<file path="config.mk">
export PLATFORM = asap7
export DESIGN_NAME = writeback_queue
export DESIGN_NICKNAME = d
export VERILOG_FILES = /design/src/rtl/writeback_queue.sv
export SDC_FILE = /design/constraint.sdc
export NUM_CORES = 1
export LEC_CHECK = 0
export BUFFER_PORTS_ARGS = -buffer_cell BUFx2_ASAP7_75t_R
export CAP_MARGIN = 20
export CORE_MARGIN = 1.5
export CORE_UTILIZATION = 40
export CORNER = WC
export CTS_CLUSTER_DIAMETER = 10
export CTS_CLUSTER_SIZE = 20
export DETAILED_ROUTE_END_ITERATION = 8
export PLACE_DENSITY_LB_ADDON = 0.2
export SLEW_MARGIN = 5
export SYNTH_ARGS = -nofsm -noshare
export SYNTH_HDL_FRONTEND = slang
export SYNTH_SLANG_ARGS = --single-unit
</file>
<file path="constraint.sdc">
# times in ps, capacitances in fF
create_clock -name clk -period 3850 [get_ports clk]
set_clock_uncertainty 5 [all_clocks]
set_input_delay 770 -clock clk [delete_from_list [all_inputs] [get_ports clk]]
set_output_delay 770 -clock clk [all_outputs]
set_load 0.5 [all_outputs]
</file>
<file path="src/rtl/writeback_queue.sv">
// Writeback queue: merges memory and ALU register writebacks into an in-order FIFO
// that drains one entry per cycle, with youngest-entry forwarding and per-register pending bits.
module writeback_queue #(
  parameter  int DATA_WIDTH = 64,
  parameter  int ADDR_WIDTH = 5,
  parameter  int DEPTH      = 4,
  localparam int REG_DEPTH  = 1 << ADDR_WIDTH,
  localparam int CW         = $clog2(DEPTH + 1),
  localparam int PW         = $clog2(DEPTH)
) (
  input  logic                  clk,
  input  logic                  rst,
  input  logic                  memValid,
  input  logic [ADDR_WIDTH-1:0] memReg,
  input  logic [DATA_WIDTH-1:0] memData,
  output logic                  memReady,
  input  logic                  aluValid,
  input  logic [ADDR_WIDTH-1:0] aluReg,
  input  logic [DATA_WIDTH-1:0] aluData,
  output logic                  aluReady,
  output logic                  write,
  output logic [ADDR_WIDTH-1:0] writeReg,
  output logic [DATA_WIDTH-1:0] writeData,
  input  logic [ADDR_WIDTH-1:0] fwdRegA,
  input  logic [ADDR_WIDTH-1:0] fwdRegB,
  output logic                  fwdHitA,
  output logic                  fwdHitB,
  output logic [DATA_WIDTH-1:0] fwdDataA,
  output logic [DATA_WIDTH-1:0] fwdDataB,
  output logic [REG_DEPTH-1:0]  pending,
  output logic [CW-1:0]         count
);

  localparam logic [ADDR_WIDTH-1:0] ZREG = ADDR_WIDTH'(REG_DEPTH - 1);

  logic [ADDR_WIDTH-1:0] r_reg  [DEPTH];
  logic [DATA_WIDTH-1:0] r_data [DEPTH];
  logic [DEPTH-1:0]      r_vld;
  logic [PW-1:0]         r_head, r_tail;
  logic [CW-1:0]         r_count;

  logic [CW-1:0] w_free;
  logic          w_memZ, w_aluZ, w_memEnq, w_aluEnq;
  logic [PW-1:0] w_aluSlot;

  // Free space is taken from the registered count: this cycle's dequeue is not credited.
  assign w_free    = CW'(DEPTH) - r_count;
  assign w_memZ    = (memReg == ZREG);
  assign w_aluZ    = (aluReg == ZREG);
  assign memReady  = w_memZ | (w_free >= CW'(1));
  assign aluReady  = w_aluZ | ((memValid && !w_memZ) ? (w_free >= CW'(2)) : (w_free >= CW'(1)));
  assign w_memEnq  = memValid & memReady & ~w_memZ;
  assign w_aluEnq  = aluValid & aluReady & ~w_aluZ;
  assign w_aluSlot = r_tail + PW'(w_memEnq);

  assign write     = (r_count != '0);
  assign writeReg  = r_reg[r_head];
  assign writeData = r_data[r_head];
  assign count     = r_count;

  always_ff @(posedge clk or posedge rst) begin
    if (rst) begin
      r_head  <= '0;
      r_tail  <= '0;
      r_count <= '0;
      r_vld   <= '0;
      for (int i = 0; i < DEPTH; i++) begin
        r_reg[i]  <= '0;
        r_data[i] <= '0;
      end
    end else begin
      if (write) begin
        r_vld[r_head] <= 1'b0;
        r_head        <= r_head + PW'(1);
      end
      // Enqueued slots are always free slots, so they never collide with the dequeued head.
      if (w_memEnq) begin
        r_reg[r_tail]  <= memReg;
        r_data[r_tail] <= memData;
        r_vld[r_tail]  <= 1'b1;
      end
      if (w_aluEnq) begin
        r_reg[w_aluSlot]  <= aluReg;
        r_data[w_aluSlot] <= aluData;
        r_vld[w_aluSlot]  <= 1'b1;
      end
      r_tail  <= r_tail + PW'(w_memEnq) + PW'(w_aluEnq);
      r_count <= r_count + CW'(w_memEnq) + CW'(w_aluEnq) - CW'(write);
    end
  end

  // Walk oldest to youngest so the last match wins.
  always_comb begin
    fwdHitA  = 1'b0;
    fwdHitB  = 1'b0;
    fwdDataA = '0;
    fwdDataB = '0;
    for (int k = 0; k < DEPTH; k++) begin
      if (r_vld[r_head + PW'(k)] && (r_reg[r_head + PW'(k)] == fwdRegA) && (fwdRegA != ZREG)) begin
        fwdHitA  = 1'b1;
        fwdDataA = r_data[r_head + PW'(k)];
      end
      if (r_vld[r_head + PW'(k)] && (r_reg[r_head + PW'(k)] == fwdRegB) && (fwdRegB != ZREG)) begin
        fwdHitB  = 1'b1;
        fwdDataB = r_data[r_head + PW'(k)];
      end
    end
  end

  always_comb begin
    pending = '0;
    for (int i = 0; i < DEPTH; i++)
      if (r_vld[i]) pending[r_reg[i]] = 1'b1;
    pending[REG_DEPTH-1] = 1'b0;
  end

endmodule

</file>
==> results.py, run 1 <==
metrics = {
    "outcome": {
        "status": "finished clean",
    },
    "cts": {
        "cts_setup_buffers": 0,
        "cts_resized": 0,
        "worstSkewPairLatency_ps": 146,
        "htreeDepth": 1,
        "cts_root_buffer": "BUFx8",
        "clk_pin_slew_ps": 24,
        "cts_tree": "done",
        "clockBufferDepth": 3,
        "cts_made_buffers": 26,
        "cts_sinks": 287,
        "holdBufCountCts": 0,
    },
    "yosys": {
        "synth-seq-area-share_pct": 26.3,
        "yosysWarningCount": 1,
        "async_reset_ff_share_pct": 100,
        "synth.top_cell.area_share_pct": 26.3,
        "synth.avg_cell_area_um2": 0.121,
        "synthDistinctLibCells": 40,
        "yosys.area.top_type": "DFFASRHQNx1",
        "syn_area_um2": 414,
        "netlist_top_cells_area": "DFFASRHQNx1 26%, AO221x1 11%, NAND2x1 8.5%",
        "synthCells": 3416,
        "ys.flop_type": "DFFASRHQNx1",
        "synth_seq_cells": 287,
    },
    "critical_path": {
        "crit_path_max_incr_delay_ps": 154,
        "crit_required_ps": 3075,
        "worstPathCellList": "BUFx2 -> INVx1 -> NAND2x1 -> OR2x2 -> AND4x1 -> AND4x1 -> AO21x2 -> BUFx2 -> AND4x1 -> OA22x2 -> BUFx2",
        "crit_fanout": 30,
        "critPathSlowestCell": "BUFx2",
        "crit_arrival_ps": 1458,
        "end_kind": "primary output",
        "path_class": "in2out",
        "cp_top_family": "simple AND/OR/NAND/NOR gates",
        "cp_num_buf_inv": 4,
        "start_kind": "input pin",
    },
    "timing": {
        "min_period_ps": 2233,
        "slew_headroom_pct": 7.74,
        "slew_violations": 0,
        "rsz0062_at_grt": "false",
        "setup_tns_ps": 0,
        "max_clock_freq_mhz": 448,
        "setup_viol_count_final": 0,
        "hold_viol": 0,
        "tightest_slew_ps": 295,
        "finalCritPeriodShare_pct": 58.0,
    },
    "final_layout": {
        "syn2layout_area_growth_pct": 10.5,
        "finalInstanceArea_um2": 458,
        "largest_reg_flops": 256,
        "antenna_cells": 0,
        "nets": 4007,
        "drive_gt1_share_pct": 34.0,
        "utilization_pct": 44.7,
        "fill_cells": 5595,
    },
    "drt": {
        "num_vias": 36602,
        "drt_iter0_drc": 1350,
        "wirelength_um": 14200,
        "ant_nets": 0,
        "drt-pass1-iter-count": 5,
        "drcViolationCount": 0,
        "vias_per_cell": 8.79,
        "post_drt_wl_per_cell_um": 3.41,
    },
    "global_routing": {
        "grt_max_degree": 113,
        "grt_pass1_wl_um": 20100,
        "grt-ovfl-total": 0,
        "grt_pass1_vias": 31333,
        "track_usage_pct": 13.1,
    },
    "floorplan": {
        "io_pins": 389,
        "rows": 118,
        "initial_core_util_pct": 40.5,
        "die_y_um": 35.2,
        "fp.coreArea_um2": 1020,
        "die_w_um": 35.2,
        "dieArea_um2": 1240,
    },
    "run": {
        "max_cap_viol_count": 0,
    },
    "place": {
        "gp_congestion": 0.595,
        "dpl.hpwl_um": 9410,
        "io_buffers": 387,
        "place_area_um2": 445,
    },
    "hold_path": {
        "hold_class": "reg2reg",
    },
    "pwr": {
        "ir_drop_uv": 766,
        "power.leakage_nw": 4830,
        "totalPowerFinal_w": 0.000854,
        "pwr_density_cell_nw_per_um2": 1870,
    },
}
report_power, final:
part            total, W  switching, W  internal (W)  leakage, nW
Clock          0.0000735     0.0000348     0.0000385          224
Sequential      0.000162     0.0000373      0.000124          681
Combinational   0.000618      0.000322      0.000292         3930
Total           0.000854      0.000395      0.000455         4830
cell families (layout without fill, tap and decap cells):
kind of cell / count (synthesis) / after routing / synth area share, %
adder cells (fa/ha/maj): 3 / 3 / 0.148
AO/OA/AOI/OAI: 1349 / 1349 / 38.3
flip-flops: 287 / 287 / 26.3
XOR/XNOR: 33 / 33 / 1.28
buffers and inverters: 574 / 742 / 8.73
other: 2 / 288 / 0.0211
AND/OR/NAND/NOR: 1168 / 1168 / 25.3
cell type report:
class	count	area, um^2	area share [%]
clock buffer	27	7.98	1.74
clock inverter	19	4.49	0.981
inverter	244	10.9	2.38
multi-input combinational	2553	269	58.8
sequential	287	109	23.8
tap	296	8.63	1.89
tie	288	12.6	2.75
timing repair buffer	452	35.1	7.67
layer usage:
layer / up-vias / global-route usage [%] / wire length, um
M5: 4 / 3.32 / 619
M2: 20453 / 30.1 / 4950
M4: 379 / 4.90 / 2040
M1: 12817 / - / -
M6: 0 / 0 / 3
M3: 2949 / 25.8 / 6580
M7: - / 0 / 0
path summary, 6_finish.rpt:
check / start / to / slack (ps) / cells after the start
setup / recovery: fwdRegB[4] / fwdDataB[55] / 1617 / 11
hold / removal: r_data[54] / r_data[54] / 103 / 2
setup reg to reg: count[1] / r_data[94] / 2884 / 10
hold reg to reg: r_data[54] / r_data[54] / 103 / 2
max in group asynchronous: rst / r_data[47] / 2786 / 4
min in group asynchronous: rst / r_data[98] / 665 / 2
worst min-delay path, stage by stage (launching register included):
cell and delay (ps):
DFFASRHQNx1 78, INVx1 18, OA21x2 37
Yosys cell counts, types with 10 or more instances:
cell type	count
NAND2x1	403
OA21x2	341
AO221x1	311
BUFx2	293
DFFASRHQNx1	287
AND2x2	257
INVx1	242
NOR2x1	240
AO21x1	222
AOI21x1	138
OA211x2	123
OAI21x1	86
OR3x1	84
AND4x1	67
AND3x1	63
AO22x1	46
OA22x2	35
XNOR2x2	32
OAI22x1	30
OR2x2	21
BUFx3	20
NOR3x1	16
OR4x1	10
cell usage in the layout, fill, tap and decap left out, drive strengths merged, types with 67 or more instances in the layout:
| master | n |
|---|---|
| AND2 | 257 |
| AND4 | 67 |
| AO21 | 223 |
| AO221 | 311 |
| AOI21 | 138 |
| BUF | 479 |
| DFFASRHQN | 287 |
| INV | 254 |
| NAND2 | 403 |
| NOR2 | 240 |
| OA21 | 341 |
| OA211 | 123 |
| OAI21 | 86 |
| OR3 | 84 |
| TIEHI | 287 |
stage by stage:
step | setup slack (ps) | cells | hold slack (ps)
after floorplan | 1677 | 3702 | 100
after global placement | 1633 | 4118 | 103
after detailed placement | 1629 | 4118 | 103
after CTS | 1628 | 4164 | 104
after global routing | 1599 | 4166 | 107
final | 1617 | 4166 | 103
Note: power is estimated with default switching activity, not from simulation.
==> run 2, diff against run 1 <==
Clock period 3850 ps to 2280 ps, I/O delays scaled along.
==> run 2 against run 1 <==
Total power grew 69%. Final cell count is essentially flat. Clock power is 69% higher. Sequential power grew 69%. Routed wire length hardly changed. Global-route usage is essentially flat. Core utilization is 0.073 points lower. Clock-buffer cell count is 3 higher. Sequential share of layout area hardly changed. Critical path depth increased by 1. First-iteration DRC count is 5.2% higher. Critical endpoint is now fwdDataB[43]. Largest cell class unchanged.
==> results.py, run 2 (synthesis gave the netlist of run 1 again) <==
metrics = {
    "global_routing": {
        "grt-ovfl-total": 0,
        "track_usage_pct": 13.1,
        "grt_max_degree": 113,
        "grt_pass1_vias": 30991,
        "grt_pass1_wl_um": 20100,
    },
    "drt": {
        "wirelength_um": 14200,
        "route.m3.wl_um": 6600,
        "num_vias": 36841,
        "drt_iter0_drc": 1420,
        "drcViolationCount": 0,
        "vias_per_cell": 8.85,
        "post_drt_wl_per_cell_um": 3.41,
        "m4_length_um": 2100,
        "ant_nets": 0,
        "m2Wirelength_um": 4950,
        "drt-pass1-iter-count": 5,
    },
    "outcome": {
        "status": "finished clean",
    },
    "cts": {
        "cts_sinks": 287,
        "cts_resized": 0,
        "holdBufCountCts": 0,
        "cts_made_buffers": 25,
        "cts_root_buffer": "BUFx8",
        "clk_pin_slew_ps": 23,
        "clockBufferDepth": 3,
        "cts_setup_buffers": 0,
        "htreeDepth": 1,
        "cts_tree": "done",
        "worstSkewPairLatency_ps": 140,
    },
    "final_layout": {
        "final_common_cell": "BUFx2",
        "fill_cells": 5634,
        "largest_reg_flops": 256,
        "multi_input_area_um2": 269,
        "syn2layout_area_growth_pct": 10.3,
        "antenna_cells": 0,
        "seqCellArea_um2": 109,
        "drive_gt1_share_pct": 34.0,
        "layout_common_cells": "405 x BUFx2, 403 x NAND2x1, 341 x OA21x2",
        "finalInstanceArea_um2": 457,
        "nets": 4005,
    },
    "place": {
        "gp_congestion": 0.592,
        "dpl.hpwl_um": 9350,
        "place_area_um2": 445,
        "io_buffers": 387,
        "place_ws_ps": 680,
    },
    "hold_path": {
        "hold_class": "reg2reg",
        "min_from": "r_data[61]",
    },
    "run": {
        "max_cap_viol_count": 0,
    },
    "critical_path": {
        "crit_end": "fwdDataB[43]",
        "reg2reg_depth": 10,
        "r2r_end": "r_data[119]",
        "worstSetupStartpoint": "r_head[1]",
        "reg2reg_from": "count[1]",
        "end_kind": "primary output",
        "start_kind": "register",
        "r2r_setup_slack_ps": 1324,
        "path_class": "reg2out",
        "crit_arrival_ps": 1260,
        "crit_required_ps": 1819,
        "crit_fanout": 78,
    },
    "timing": {
        "slew_headroom_pct": 5.22,
        "slew_violations": 0,
        "setup_viol_count_final": 0,
        "max_clock_freq_mhz": 581,
        "setup_tns_ps": 0,
        "timing.final.ws_setup_ps": 559,
        "min_period_ps": 1721,
        "finalCritPeriodShare_pct": 75.5,
        "worst_hold_slack_ps": 104,
        "rsz0062_at_grt": "false",
        "tightest_slew_ps": 303,
        "hold_viol": 0,
    },
    "floorplan": {
        "dieArea_um2": 1240,
        "die_w_um": 35.2,
        "die_y_um": 35.2,
        "io_pins": 389,
        "rows": 118,
        "fp.coreArea_um2": 1020,
        "initial_core_util_pct": 40.5,
    },
    "pwr": {
        "pwr_density_cell_nw_per_um2": 3150,
        "power.leakage_nw": 4830,
        "ir_drop_uv": 1360,
        "totalPowerFinal_w": 0.00144,
    },
}
run 2: cell types whose count changed in the layout (fill, tap and decap cells not counted), sizes merged:
cell / before / now
BUF: 479 / 481
CKINVDC: 9 / 7
INV: 254 / 252
run 2: through the flow:
step	cells	utilization, %
floorplan	3702	-
global placement	4118	43.4
detailed placement	4118	43.4
CTS	4163	44.6
global route	4164	44.6
finish	4164	44.6
run 2: final cells by class:
class	instances	share of cell area [%]
clock inverters	15	0.759
multi-input cells	2553	58.9
clock buffers	30	1.85
flip-flops and latches	287	23.8
repair buffers	451	7.64
tie cells	288	2.76
inverters	244	2.39
well taps	296	1.89
run 2: report_power, final:
part	internal (W)	switching [W]
combinational	0.000494	0.000545
clock	0.0000667	0.0000569
sequential	0.000210	0.0000630
total	0.000770	0.000665
run 2: routing by layer:
metal  GRT usage, %  up-vias  share of wire (%)
M3             25.8     3094                 46
M7                0        -                  0
M2             30.5    20590                 35
M5             2.86        8                3.8
M4             4.86      336                 15
M6                0        0              0.042
M1                -    12813                  -
run 2: worst max-delay path, stage by stage (launching register included):
cell and delay (ps):
DFFASRHQNx1 176, INVx6 112, BUFx5 113, OA211x2 113
OA21x2 43, OR3x1 52, NOR3x1 35, BUFx3 120
BUFx2 155, AND2x2 56, OR4x1 28, AOI22x1 17
BUFx2 45
run 2: worst min-delay path by stage:
| stage | endpoint | cells past startpoint |
|---|---|---|
| after floorplan | r_data[56] | 2 |
| after global placement | r_data[57] | 2 |
| after detailed placement | r_data[52] | 2 |
| after CTS | r_data[61] | 2 |
| after global routing | r_data[9] | 2 |
| final | r_data[61] | 2 |
==> run 3, diff against run 2 <==
Clock period 2280 ps to 1680 ps, I/O delays scaled along.
==> run 3 against run 2 <==
Design area decreased by 0.57%. Routed wire length down 1.6%. Clock power grew 16%. Sequential share of layout area increased by 0.14 points. Combinational power is 36% higher. Worst setup slack got worse by 440 ps. Die area unchanged. Via count is 0.68% lower. Register-to-register slack worse by 510 ps. Critical path depth is 1 lower. Critical endpoint is now fwdDataB[17]. Highest routed layer unchanged.
==> results.py, run 3 (synthesis gave the netlist of run 1 again) <==
metrics = {
    "cts": {
        "cts_sinks": 287,
        "worstSkewPairLatency_ps": 136,
        "holdBufCountCts": 0,
        "cts_made_buffers": 22,
        "cts_setup_buffers": 0,
        "clockBufferDepth": 3,
        "cts_tree": "done",
        "cts_root_buffer": "BUFx8",
        "clk_pin_slew_ps": 21,
        "cts_resized": 0,
        "htreeDepth": 1,
    },
    "final_layout": {
        "layout_common_cells": "406 x BUFx2, 403 x NAND2x1, 341 x OA21x2",
        "antenna_cells": 0,
        "nets": 4000,
        "drive_gt1_share_pct": 33.8,
        "final_common_cell": "BUFx2",
        "syn2layout_area_growth_pct": 9.67,
        "largest_reg_flops": 256,
        "finalInstanceArea_um2": 454,
    },
    "drt": {
        "wirelength_um": 14000,
        "drt-pass1-iter-count": 4,
        "vias_per_cell": 8.81,
        "ant_nets": 0,
        "num_vias": 36592,
        "drcViolationCount": 0,
        "drt_iter0_drc": 1285,
        "post_drt_wl_per_cell_um": 3.36,
    },
    "timing": {
        "hold_viol": 0,
        "setup_tns_ps": 0,
        "rsz0062_at_grt": "false",
        "slew_headroom_pct": 12.7,
        "slew_violations": 0,
        "tightest_slew_ps": 279,
        "setup_viol_count_final": 0,
        "max_clock_freq_mhz": 640,
        "finalCritPeriodShare_pct": 93.1,
        "min_period_ps": 1563,
    },
    "place": {
        "place_area_um2": 445,
        "gp_congestion": 0.586,
        "dpl.hpwl_um": 9370,
        "io_buffers": 387,
    },
    "outcome": {
        "status": "finished clean",
    },
    "floorplan": {
        "die_y_um": 35.2,
        "io_pins": 389,
        "initial_core_util_pct": 40.5,
        "dieArea_um2": 1240,
        "fp.coreArea_um2": 1020,
        "die_w_um": 35.2,
        "rows": 118,
    },
    "critical_path": {
        "crit_fanout": 95,
        "end_kind": "primary output",
        "start_kind": "register",
        "path_class": "reg2out",
        "crit_required_ps": 1339,
        "crit_arrival_ps": 1222,
    },
    "pwr": {
        "ir_drop_uv": 1600,
        "power.leakage_nw": 4790,
        "pwr_density_cell_nw_per_um2": 4230,
    },
    "run": {
        "max_cap_viol_count": 0,
    },
    "global_routing": {
        "grt_pass1_vias": 31021,
        "grt_pass1_wl_um": 19800,
        "grt_max_degree": 96,
        "grt-ovfl-total": 0,
        "track_usage_pct": 12.9,
    },
    "hold_path": {
        "hold_class": "reg2reg",
    },
}
[run 3: through the flow]
stage	total power, W	hold slack, ps	util [%]	instances	setup slack [ps]
floorplan	0.00152	100	-	3702	564
global placement	0.00177	103	43.5	4117	291
detailed placement	0.00177	104	43.5	4117	279
CTS	0.00192	103	44.4	4154	130
global route	0.00200	107	44.4	4154	84.1
finish	0.00192	105	44.4	4154	117
[run 3: worst paths after layout]
check	endpoint	depth (start not counted)	start	slack, ps
worst max-delay path	fwdDataB[17]	11	r_head[0]	117
worst min-delay path	r_data[5]	2	r_data[5]	105
worst max register to register	r_data[157]	9	count[1]	813
worst min register to register	r_data[5]	2	r_data[5]	105
max in group asynchronous	r_reg[11]	4	rst	1106
min in group asynchronous	r_data[28]	2	rst	219
[run 3: where the power goes]
part | internal, W | total (W) | switching (W)
Combinational | 0.000667 | 0.00141 | 0.000739
Sequential | 0.000285 | 0.000369 | 0.0000839
Clock | 0.0000771 | 0.000144 | 0.0000670
Total | 0.00103 | 0.00192 | 0.000890
[run 3: metal layers]
metal  wire, um  part of all wire, %  GRT usage (%)
M2         4940                   35           30.4
M3         6450                   46           25.4
M4         2040                   15           4.39
M5          534                  3.8           2.72
M6           11                0.079         0.0990
M7            0                    0              0
[run 3: layout make-up]
cell class	count	area, um^2
fillers	5632	569
clock buffers	26	7.42
well taps	296	8.63
flip-flops and latches	287	109
tie cells	288	12.6
multi-input cells	2553	269
clock inverters	11	2.08
repair buffers	449	34.7
inverters	244	10.9
[run 3: worst max-delay path, stage by stage, from the launching register on]
cell and delay (ps):
DFFASRHQNx1 111, BUFx5 135, BUFx5 134, OA211x2 74
OAI21x1 15, AO221x1 57, NOR3x1 119, AO21x2 129
BUFx3 120, AND4x1 71, OA21x2 34, BUFx2 27
